===== src/rtl/brick_matrix_writer.sv =====
// brick_matrix_writer: sole writer of the brick occupancy matrix; clears bricks on bullet hits and reloads levels
// Ports: clk/resetN (sync active-low); topLeftX/Y matrix origin; hitValid/hitReady/hitX/hitY hit handshake;
// loadLevel reload pulse; hitDone/hitDestroyed result pulse; matrix occupancy; bricksLeft/allCleared counts
module brick_matrix_writer #(
  parameter int MATRIX_ROWS = 14,
  parameter int MATRIX_COLS = 17,
  parameter int CELL_LOG2 = 5,
  parameter logic [0:MATRIX_ROWS-1][0:MATRIX_COLS-1] INIT_MATRIX = '1
)(
  input  logic clk,
  input  logic resetN,
  input  logic [10:0] topLeftX,
  input  logic [10:0] topLeftY,
  input  logic hitValid,
  input  logic [10:0] hitX,
  input  logic [10:0] hitY,
  output logic hitReady,
  input  logic loadLevel,
  output logic hitDone,
  output logic hitDestroyed,
  output logic [0:MATRIX_ROWS-1][0:MATRIX_COLS-1] matrix,
  output logic [7:0] bricksLeft,
  output logic allCleared
);
  localparam int RW = $clog2(MATRIX_ROWS);
  localparam int CW = $clog2(MATRIX_COLS);
  localparam logic [7:0] INIT_LEFT = 8'($countones(INIT_MATRIX));
  localparam logic [11:0] X_LIM = 12'(MATRIX_COLS << CELL_LOG2);
  localparam logic [11:0] Y_LIM = 12'(MATRIX_ROWS << CELL_LOG2);
  typedef enum logic [1:0] {IDLE, DECODE, UPDATE} state_t;
  state_t state, state_n;
  logic [11:0] rel_x, rel_y;
  logic raw_in, in_range, accept, hit;
  logic [RW-1:0] row;
  logic [CW-1:0] col;
  always_ff @(posedge clk)
    if (!resetN) state <= IDLE;
    else state <= state_n;
  // loadLevel blocks acceptance so a reload never races a new capture
  always_comb begin
    hitReady = state == IDLE && !loadLevel;
    accept = hitValid && hitReady;
    state_n = loadLevel ? IDLE :
              state == IDLE ? (accept ? DECODE : IDLE) :
              state == DECODE ? UPDATE : IDLE;
  end
  // in_range guards the lookup, so stale row/col beyond the matrix are never used
  assign hit = in_range && matrix[row][col];
  assign allCleared = bricksLeft == 8'd0;
  always_ff @(posedge clk)
    if (!resetN) begin
      matrix <= INIT_MATRIX;
      bricksLeft <= INIT_LEFT;
      hitDone <= 1'b0;
      hitDestroyed <= 1'b0;
    end else begin
      hitDone <= 1'b0;
      hitDestroyed <= 1'b0;
      if (loadLevel) begin
        matrix <= INIT_MATRIX;
        bricksLeft <= INIT_LEFT;
      end else begin
        if (accept) begin
          rel_x <= {1'b0, hitX} - {1'b0, topLeftX};
          rel_y <= {1'b0, hitY} - {1'b0, topLeftY};
          raw_in <= hitX >= topLeftX && hitY >= topLeftY;
        end
        if (state == DECODE) begin
          in_range <= raw_in && rel_x < X_LIM && rel_y < Y_LIM;
          row <= RW'(rel_y >> CELL_LOG2);
          col <= CW'(rel_x >> CELL_LOG2);
        end
        if (state == UPDATE) begin
          hitDone <= 1'b1;
          hitDestroyed <= hit;
          if (hit) begin
            matrix[row][col] <= 1'b0;
            bricksLeft <= bricksLeft - 8'd1;
          end
        end
      end
    end
endmodule


===== config.mk =====
export PLATFORM = ihp-sg13g2
export DESIGN_NAME = brick_matrix_writer
export DESIGN_NICKNAME = d
export VERILOG_FILES = /design/src/rtl/brick_matrix_writer.sv
export SDC_FILE = /design/constraint.sdc
export NUM_CORES = 1
export LEC_CHECK = 0
export BUFFER_PORTS_ARGS = -buffer_cell sg13g2_buf_2
export CAP_MARGIN = 20
export CORE_MARGIN = 25
export CORE_UTILIZATION = 52
export DETAILED_ROUTE_END_ITERATION = 16
export PLACE_DENSITY = 0.78
export SLEW_MARGIN = 20
export SYNTH_ARGS = -nofsm -noshare
export SYNTH_HDL_FRONTEND = slang
export SYNTH_SLANG_ARGS = --single-unit

===== constraint.sdc =====
create_clock -name clk -period 2.3 [get_ports clk]
set_input_delay 0.575 -clock clk [delete_from_list [all_inputs] [get_ports clk]]
set_output_delay 0.575 -clock clk [all_outputs]
set_load 0.03 [all_outputs]

==> results.toml, run 1 <==
[outcome]
run_status = "finished with violations"
failed_checks = "negative setup slack"

[clocking]
cts_made_buffers = 44
cts_tree = "built"
cts_hold_buf = 0
cts.htree.levels = 3
clkSinkCount = 275
cts.reportedPaths.clkPinSlew_ns = 0.03
clock_latency_ns = 0.31
clk_path_buf_depth = 3
ctsRootBufferMaster = "sg13g2_buf_8"

[synthesis]
synth.top_cell.area_share_pct = 54.5
postSynth.topFlopCell = "sg13g2_dfrbpq_1"
synth_top_cells_by_area = "sg13g2_dfrbpq_1, sg13g2_a22oi_1, sg13g2_mux4_1, sg13g2_inv_1, sg13g2_o21ai_1"
ys.warnings.count = 1
post_synth.cell_area_avg_um2 = 18.6
ys_seq_area_share_pct = 54.5
synthesis.area_um2 = 24700
syn_inst = 1326
number_of_distinct_standard_cells_referenced_by_the_synthesized_netlist = 39
yosys.cell_count.top_type = "sg13g2_dfrbpq_1"
synth_top_cells_by_count = "sg13g2_dfrbpq_1, sg13g2_inv_1, sg13g2_a22oi_1"
netlist.top_cell.by_area = "sg13g2_dfrbpq_1"
synth.ff_latch_count = 275

[grt]
first_global_vias = 12079
grt_util_all_layers_pct = 11.5
grt_start_max_net_pins = 9
grt_first_pass_wirelength_um = 94900
grt_antenna_before_repair = 0
grt_overflow_total = 0

[detailed_routing]
ant_nets = 0
drt_first_iter_violations = 893
total_number_of_vias = 12272
drt-total-wl_um = 65400
drcViolationCount = 0
post_drt_via_cell_ratio = 6.09
drt-pass1-iter-count = 5
post_drt_wl_per_cell_um = 32.5

[worst_setup_path]
crit_path_start_kind = "register"
crit_type = "register to register"
critical_path_peak_fanout = 7
crit_arrival_ns = 2.48
worst-endpoint-required_ns = 2.47
critical_path.endpoint_type = "register"

[place]
gp_congestion = 0.584
place_ws_ns = -0.0650
detailed_place_hpwl_um = 52100
post-place-cells = 1942
io_buffer_count = 297

[power_and_ir_drop]
clock_power_share_pct = 34.3
vdd_drop_max_mv = 6.12
power.internal_mw = 9.99
combinationalPowerShare_pct = 17.1
areal_power_density_over_the_cells_nw_per_um2 = 391
cellLeakagePower_nw = 1160
p_sw_mw = 2.58
switching_share_pct = 20.5
p_seq_share_pct = 48.6

[finish]
sequential_cell_area_um2 = 13500
antenna_cells_inserted = 0
synthToLayoutAreaGrowth_pct = 29.9
fin_nets = 2058
multi_input_comb_area_um2 = 8570
fillerInstances = 2105
layout-drive-gt1-share_pct = 22.3
post_layout_nonfiller_instances = 2014

[min_path]
hold_path_class = "register to register"

[timing]
timing_worst_slew_pin_value_ns = 0.448
grt_setup_unrepaired = "true"
fmax_ghz = 0.432
setup_violations = 9
slew_headroom_pct = 82.1
hold_viol_final = 0
clock-skew-final_ns = 0.00824
layout_setup_ws_ns = -0.0141
fanout_violations = 0
finalWorstPathRequiredPeriod_ns = 2.31
period_share_pct = 101
slew_violations = 0

[flow_run]
maxCapViolations = 0

[die]
design.portCount = 298
well_tap_cells = 0
die_h_um = 268
rows = 57
floorplan.die_area_um2 = 71800
initial_utilization_pct = 52.8
core_area_um2 = 46800
die_x_um = 268
cell type report:
cell class	instances	share of cell area, %
Tie cell	275	6.22
Sequential cell	275	42.0
Clock buffer	50	6.45
Inverter	259	4.40
Timing Repair Buffer	474	14.3
Multi-Input combinational cell	681	26.7
sequential cells by signal (all words and copies together), names as in the netlist:
register and count:
bricksLeft 8, col 5, hitDestroyed 1, hitDone 1
in_range 1, matrix 238, raw_in 1, rel_x 7
rel_y 7, row 4, state 2
per-stage QoR:
stage               power, mW  instance area (um2)  setup TNS [ns]  utilization (%)  hold slack, ns
floorplan                7.77                26700               0                -           0.262
global placement         8.15                29500               0             63.0           0.272
detailed placement       8.18                29500           -1.49             63.0           0.276
CTS                      12.5                31700               0             67.6           0.283
global route             12.9                32100           -5.54             68.5           0.294
finish                   12.6                32100         -0.0558             68.5           0.283
worst paths after layout:
kind / cells after the start / from / slack (ns) / to
min: 2 / rel_x[10] / 0.28 / rel_x[10]
min reg2reg: 2 / rel_x[10] / 0.28 / rel_x[10]
max reg2reg: 15 / row[0] / -0.01 / matrix[220]
max: 15 / row[0] / -0.01 / matrix[220]
kinds of logic after synthesis:
kind of cell	synth area share (%)
DFF	54.5
xor gates and xnor gates	1.41
muxes	9.48
AOI/OAI and AO/OA	14.9
buffers and inverters	10.9
and+or+nand+nor	8.85
other	0.0294
cell usage in the layout (no fill, tap or decap), drive strengths merged:
master / Yosys / routed
mux2: 22 / 22
and3: 4 / 4
xor2: 3 / 3
nand2b: 29 / 29
o21ai: 59 / 59
tiehi: 1 / 275
and4: 1 / 1
nor4: 10 / 10
nor3: 25 / 25
a221oi: 10 / 10
dfrbpq: 275 / 275
nand2: 51 / 51
nand3: 8 / 8
mux4: 51 / 51
or4: 2 / 2
or2: 10 / 10
inv: 259 / 259
nor2: 46 / 46
a21oi: 25 / 25
nor2b: 27 / 27
buf: 110 / 524
and2: 11 / 11
a21o: 1 / 1
nand4: 6 / 6
xnor2: 21 / 21
or3: 3 / 3
a22oi: 253 / 253
nand3b: 3 / 3
worst max-delay path: stages, from the launching register on:
cell and delay (ns):
sg13g2_dfrbpq_2 0.19, sg13g2_buf_8 0.10, sg13g2_buf_8 0.08, sg13g2_mux4_1 0.22, sg13g2_nor2b_2 0.11, sg13g2_or4_1 0.08, sg13g2_o21ai_1 0.05, sg13g2_a221oi_1 0.22
sg13g2_mux2_1 0.15, sg13g2_a221oi_1 0.09, sg13g2_nand3b_1 0.17, sg13g2_buf_2 0.12, sg13g2_buf_8 0.09, sg13g2_nor3_2 0.27, sg13g2_buf_8 0.17, sg13g2_a22oi_1 0.06
power by group through the flow:
stage / registers (mW) / logic [mW] / clock network, mW
floorplan: 6.09 / 1.67 / 0
global placement: 6.14 / 2.01 / 0
detailed placement: 6.15 / 2.03 / 0
CTS: 6.11 / 2.05 / 4.31
global route: 6.12 / 2.28 / 4.49
finish: 6.11 / 2.15 / 4.31
routing by layer:
metal | up-vias | track usage, % | wire length [um]
Metal2 | 5716 | 28.7 | 32100
Metal5 | - | 0 | 67
Metal3 | 582 | 17.9 | 28400
Metal4 | 7 | 0.779 | 4910
Metal1 | 5967 | - | -
repair_timing:
item	4_1_cts	5_1_grt
pin swaps	4	14
setup buffers	6	16
gates cloned	0	0
endpoints found under the setup margin	43	229
gates resized for setup	2	55
Note: power is estimated with default switching activity, not from simulation.
==> inputs of run 2 (changes only) <==
--- a/config.mk
+++ b/config.mk
@@ -5,7 +5,7 @@
 export SDC_FILE = /design/constraint.sdc
 export NUM_CORES = 1
 export LEC_CHECK = 0
-export BUFFER_PORTS_ARGS = -buffer_cell sg13g2_buf_2
+export BUFFER_PORTS_ARGS = -buffer_cell sg13g2_buf_4
 export CAP_MARGIN = 20
 export CORE_MARGIN = 25
 export CORE_UTILIZATION = 52
==> run 2 against run 1 <==
  * The run still ends with negative setup slack unresolved
  * Sequential power hardly changed
  * Utilization rose by 4.7 points
  * Count of clock-buffer cells in the layout unchanged
  * Largest power group unchanged
==> results.toml, run 2 (synthesis results as in run 1) <==
[power_and_ir_drop]
vdd_drop_max_mv = 7.39
areal_power_density_over_the_cells_nw_per_um2 = 367
cellLeakagePower_nw = 1090

[timing]
fmax_ghz = 0.420
slew_violations = 0
hold_viol_final = 0
slew_headroom_pct = 81.6
setup_violations = 67
finalWorstPathRequiredPeriod_ns = 2.38
fanout_violations = 0
clock-skew-final_ns = 0.00863
layout_setup_ws_ns = -0.0819
grt_setup_unrepaired = "true"
timing_worst_slew_pin_value_ns = 0.462
period_share_pct = 104

[finish]
regMostFlops = "matrix"
post_layout_nonfiller_instances = 2045
multi_input_comb_area_um2 = 8560
fin_nets = 2089
most_frequent_cells_in_the_layout = "sg13g2_buf_4, sg13g2_tiehi, sg13g2_dfrbpq_1"
synthToLayoutAreaGrowth_pct = 38.8
top_regs = "matrix (238), bricksLeft (8)"
fillerInstances = 1915
layout_commonest_cell = "sg13g2_buf_4"
largest_register_ffs = 238
antenna_cells_inserted = 0
sequential_cell_area_um2 = 13500
layout-drive-gt1-share_pct = 22.0

[clocking]
cts_made_buffers = 44
cts.htree.levels = 3
cts_tree = "built"
cts.reportedPaths.clkPinSlew_ns = 0.03
clk_path_buf_depth = 3
clkSinkCount = 275
ctsRootBufferMaster = "sg13g2_buf_8"
cts_hold_buf = 0
clock_latency_ns = 0.31

[detailed_routing]
drt-pass1-iter-count = 4
drcViolationCount = 0
total_number_of_vias = 12486
drt_first_iter_violations = 943
drt-total-wl_um = 68600
post_drt_via_cell_ratio = 6.11
post_drt_wl_per_cell_um = 33.5
ant_nets = 0

[place]
io_buffer_count = 297
gp_congestion = 0.586
place_ws_ns = -0.474
detailed_place_hpwl_um = 53200
post-place-cells = 1963

[worst_setup_path]
critical_path.endpoint = "matrix[62]"
r2r_path_end = "matrix[62]"
timing.reg2reg.worst_path_depth = 18
critical_path_peak_fanout = 8
worst-endpoint-required_ns = 2.46
crit_path_start_kind = "register"
critical_path.endpoint_type = "register"
crit_arrival_ns = 2.54
reg2reg_from = "row[0]"
startpoint = "row[0]"
rrSetupSlack_ns = -0.08
crit_type = "register to register"

[die]
die_h_um = 268
well_tap_cells = 0
die_x_um = 268
initial_utilization_pct = 52.8
design.portCount = 298
floorplan.die_area_um2 = 71800
rows = 57
core_area_um2 = 46800

[grt]
grt_util_all_layers_pct = 11.8
first_global_vias = 12134
grt_start_max_net_pins = 9
grt_overflow_total = 0
grt_first_pass_wirelength_um = 96700
grt_antenna_before_repair = 0

[outcome]
failed_checks = "negative setup slack"
run_status = "finished with violations"

[flow_run]
maxCapViolations = 0

[min_path]
hold_path_class = "register to register"
-- run 2: cell count changes in the layout (fill, tap and decap cells not counted), moves of 2 or more --
| cell | before | now |
|---|---|---|
| sg13g2_buf_1 | 101 | 128 |
| sg13g2_buf_16 | 43 | 51 |
| sg13g2_buf_2 | 331 | 31 |
| sg13g2_buf_4 | 21 | 307 |
| sg13g2_buf_8 | 28 | 38 |
| sg13g2_nor2b_1 | 24 | 26 |
| sg13g2_nor2b_2 | 3 | 1 |
-- run 2: final cells by class --
class	instances	area share, %
clock buffers	50	6.04
inverters	259	4.11
flip-flops and latches	275	39.3
tie cells	275	5.82
repair buffers	505	19.8
multi-input cells	681	24.9
-- run 2: worst min path at each step --
| stage | from | to | cells after the start | slack, ns |
|---|---|---|---|---|
| after floorplan | rel_x[10] | rel_x[10] | 2 | 0.26 |
| after global placement | rel_x[10] | rel_x[10] | 2 | 0.27 |
| after detailed placement | rel_x[10] | rel_x[10] | 2 | 0.28 |
| after CTS | rel_x[10] | rel_x[10] | 2 | 0.28 |
| after global routing | rel_x[10] | rel_x[10] | 2 | 0.31 |
| final | rel_y[5] | rel_y[5] | 2 | 0.29 |
-- run 2: per-layer routing --
layer   GRT usage (%)  wire length [um]
Metal2           29.9             35500
Metal3           18.1             29200
Metal4          0.321              3650
Metal5         0.0571               155
-- run 2: per-stage QoR --
| stage | total power [mW] | utilization, % | hold slack (ns) | TNS, ns | cell area, um2 |
|---|---|---|---|---|---|
| 3_5_place_dp | 8.25 | 67.1 | 0.277 | -71.80 | 31400 |
| 6_report | 12.6 | 73.2 | 0.286 | -2.69 | 34300 |
| 3_3_place_gp | 8.20 | 67.0 | 0.271 | -0.198 | 31400 |
| 2_1_floorplan | 7.77 | - | 0.262 | 0 | 26700 |
| 4_1_cts | 12.5 | 71.7 | 0.283 | -0.0154 | 33600 |
| 5_1_grt | 12.9 | 73.2 | 0.306 | -31.77 | 34300 |
-- run 2: repair_timing --
action / 4_1_cts / 5_1_grt
pin swaps: 3 / 10
setup endpoints to repair: 247 / 234
resized for setup: 7 / 67
setup buffers: 8 / 29
-- run 2: where the power goes --
part	switching, mW	total (mW)	internal (mW)
logic	1.07	2.21	1.14
registers	0.0870	6.11	6.02
clock network	1.42	4.29	2.87
total	2.58	12.6	10.0
-- run 2: worst max-delay path: stages (launching register included) --
cell and delay [ns]:
sg13g2_dfrbpq_2 0.23, sg13g2_buf_16 0.09, sg13g2_buf_16 0.07, sg13g2_buf_1 0.09, sg13g2_buf_8 0.10, sg13g2_buf_1 0.14
sg13g2_nand2_1 0.09, sg13g2_o21ai_1 0.07, sg13g2_a22oi_1 0.14, sg13g2_a21oi_1 0.13, sg13g2_o21ai_1 0.10, sg13g2_nand4_1 0.06
sg13g2_a221oi_1 0.06, sg13g2_nand3b_1 0.21, sg13g2_buf_4 0.14, sg13g2_buf_1 0.08, sg13g2_nor3_2 0.17, sg13g2_buf_4 0.19
sg13g2_a22oi_1 0.06
==> inputs of run 3 (changes only) <==
--- a/config.mk
+++ b/config.mk
@@ -10,7 +10,7 @@
 export CORE_MARGIN = 25
 export CORE_UTILIZATION = 52
 export DETAILED_ROUTE_END_ITERATION = 16
-export PLACE_DENSITY = 0.78
+export PLACE_DENSITY = 0.76
 export SLEW_MARGIN = 20
 export SYNTH_ARGS = -nofsm -noshare
 export SYNTH_HDL_FRONTEND = slang
==> constraint.sdc (replaced) <==
create_clock -name clk -period 3 [get_ports clk]
set_input_delay 0.75 -clock clk [delete_from_list [all_inputs] [get_ports clk]]
set_output_delay 0.75 -clock clk [all_outputs]
set_load 0.03 [all_outputs]
==> run 3 against run 2 <==
  * Combinational power shrank 31%
  * Via count decreased by 5.6%
  * The run now ends clean
  * Power is 25% lower
  * Largest power group unchanged
==> results.toml, run 3 (synthesis results as in run 1) <==
[outcome]
run_status = "finished, final reports clean"

[worst_setup_path]
rrSetupSlack_ns = 0.36
crit_path_start_kind = "register"
critical_path_peak_fanout = 8
critical_path.endpoint_type = "register"
timing.reg2reg.worst_path_depth = 17
crit_type = "register to register"
reg2reg_from = "row[0]"
r2r_path_end = "matrix[157]"
worst-endpoint-required_ns = 3.16
crit_arrival_ns = 2.81

[die]
floorplan.die_area_um2 = 71800
design.portCount = 298
rows = 57
well_tap_cells = 0
core_area_um2 = 46800
die_h_um = 268
die_x_um = 268
initial_utilization_pct = 52.8

[timing]
timing_worst_slew_pin_value_ns = 0.423
fin_setup_tns_ns = 0
period_share_pct = 88.1
hold_viol_final = 0
finalWorstPathRequiredPeriod_ns = 2.64
fmax_ghz = 0.378
clock-skew-final_ns = 0.00707
slew_headroom_pct = 83.1
grt_setup_unrepaired = "false"
layout_setup_ws_ns = 0.357
holdWs_ns = 0.284
setup_violations = 0
slew_violations = 0
fanout_violations = 0

[grt]
grt_overflow_total = 0
grt_util_all_layers_pct = 11.4
first_global_vias = 11785
grt_start_max_net_pins = 9
grt_first_pass_wirelength_um = 93900
grt_antenna_before_repair = 0

[finish]
layout-drive-gt1-share_pct = 19.6
final_cell_area_um2 = 33000
top_regs = "matrix (238), bricksLeft (8)"
postLayoutCoreUtil_pct = 70.4
antenna_cells_inserted = 0
post_layout_nonfiller_instances = 1982
layout_commonest_cell = "sg13g2_buf_4"
regMostFlops = "matrix"
largest_register_ffs = 238
fin_nets = 2026
synthToLayoutAreaGrowth_pct = 33.4
most_frequent_cells_in_the_layout = "sg13g2_buf_4, sg13g2_dfrbpq_1, sg13g2_tiehi"

[detailed_routing]
wl_metal2_um = 32500
metal4_wirelength_um = 2760
drt-pass1-iter-count = 5
metal3RoutedLength_um = 28800
drcViolationCount = 0
post_drt_wl_per_cell_um = 32.4
total_number_of_vias = 11786
drt-total-wl_um = 64100
drt_first_iter_violations = 834
ant_nets = 0
post_drt_via_cell_ratio = 5.95

[place]
detailed_place_hpwl_um = 51700
io_buffer_count = 297
gp_congestion = 0.587
place_area_um2 = 30900
place_ws_ns = 0.128
post-place-cells = 1928

[clocking]
cts_made_buffers = 44
clk_path_buf_depth = 3
clkSinkCount = 275
post_cts_resize_count = 0
cts_tree = "built"
ctsRootBufferMaster = "sg13g2_buf_8"
clock_latency_ns = 0.31
cts.htree.levels = 3
cts.reportedPaths.clkPinSlew_ns = 0.03

[min_path]
hold_start = "rel_x[10]"
hold_depth = 2
min_delay_worst_endpoint = "rel_x[10]"
hold_path_class = "register to register"

[power_and_ir_drop]
vdd_drop_max_mv = 4.98
cellLeakagePower_nw = 1130
finalPower_mw = 9.51
areal_power_density_over_the_cells_nw_per_um2 = 288

[flow_run]
maxCapViolations = 0
==> run 3: cell types whose count changed in the layout (fill, tap and decap cells not counted), sizes merged <==
cell / delta
buf: -63
==> run 3: layout make-up <==
class                      instances  area, um2
tie                              275       2000
fill                            2053      13900
clock buffer                      50       2070
multi-input combinational        681       8560
inverter                         259       1410
timing repair buffer             442       5460
sequential                       275      13500
==> run 3: what timing repair did <==
action	in CTS	in global routing
hold buffers	0	0
endpoints found under the setup margin	0	70
setup buffers	0	4
==> run 3: metal layers <==
metal | GRT usage [%] | part of all wire (%)
Metal2 | 28.1 | 51
Metal3 | 18.3 | 45
Metal4 | 0.268 | 4.3
Metal5 | 0 | 0.062
==> run 3: where the power goes <==
group | internal (mW) | switching (mW)
Clock | 2.20 | 1.09
Combinational | 0.778 | 0.753
Sequential | 4.62 | 0.0726
Total | 7.59 | 1.92
==> run 3: worst max path at each step <==
stage	endpoint	startpoint	slack [ns]
6_report	matrix[157]	row[0]	0.36
3_5_place_dp	matrix[234]	row[0]	0.13
5_1_grt	matrix[234]	row[0]	0.18
2_1_floorplan	rel_y[11]	hitY[0]	0.93
3_3_place_gp	matrix[234]	row[0]	0.22
4_1_cts	matrix[234]	row[0]	0.12
==> run 3: worst max-delay path, stage by stage (launching register included) <==
cell             delay (ns)
sg13g2_dfrbpq_1        0.22
sg13g2_buf_8           0.11
sg13g2_buf_1           0.14
sg13g2_buf_1           0.24
sg13g2_buf_1           0.15
sg13g2_nand2_1         0.06
sg13g2_o21ai_1         0.04
sg13g2_a221oi_1        0.08
sg13g2_a21oi_1         0.11
sg13g2_nand4_1         0.19
sg13g2_nand4_1         0.10
sg13g2_a221oi_1        0.07
sg13g2_nand3b_1        0.13
sg13g2_buf_4           0.13
sg13g2_buf_1           0.08
sg13g2_nor4_2          0.25
sg13g2_buf_1           0.29
sg13g2_a22oi_1         0.11
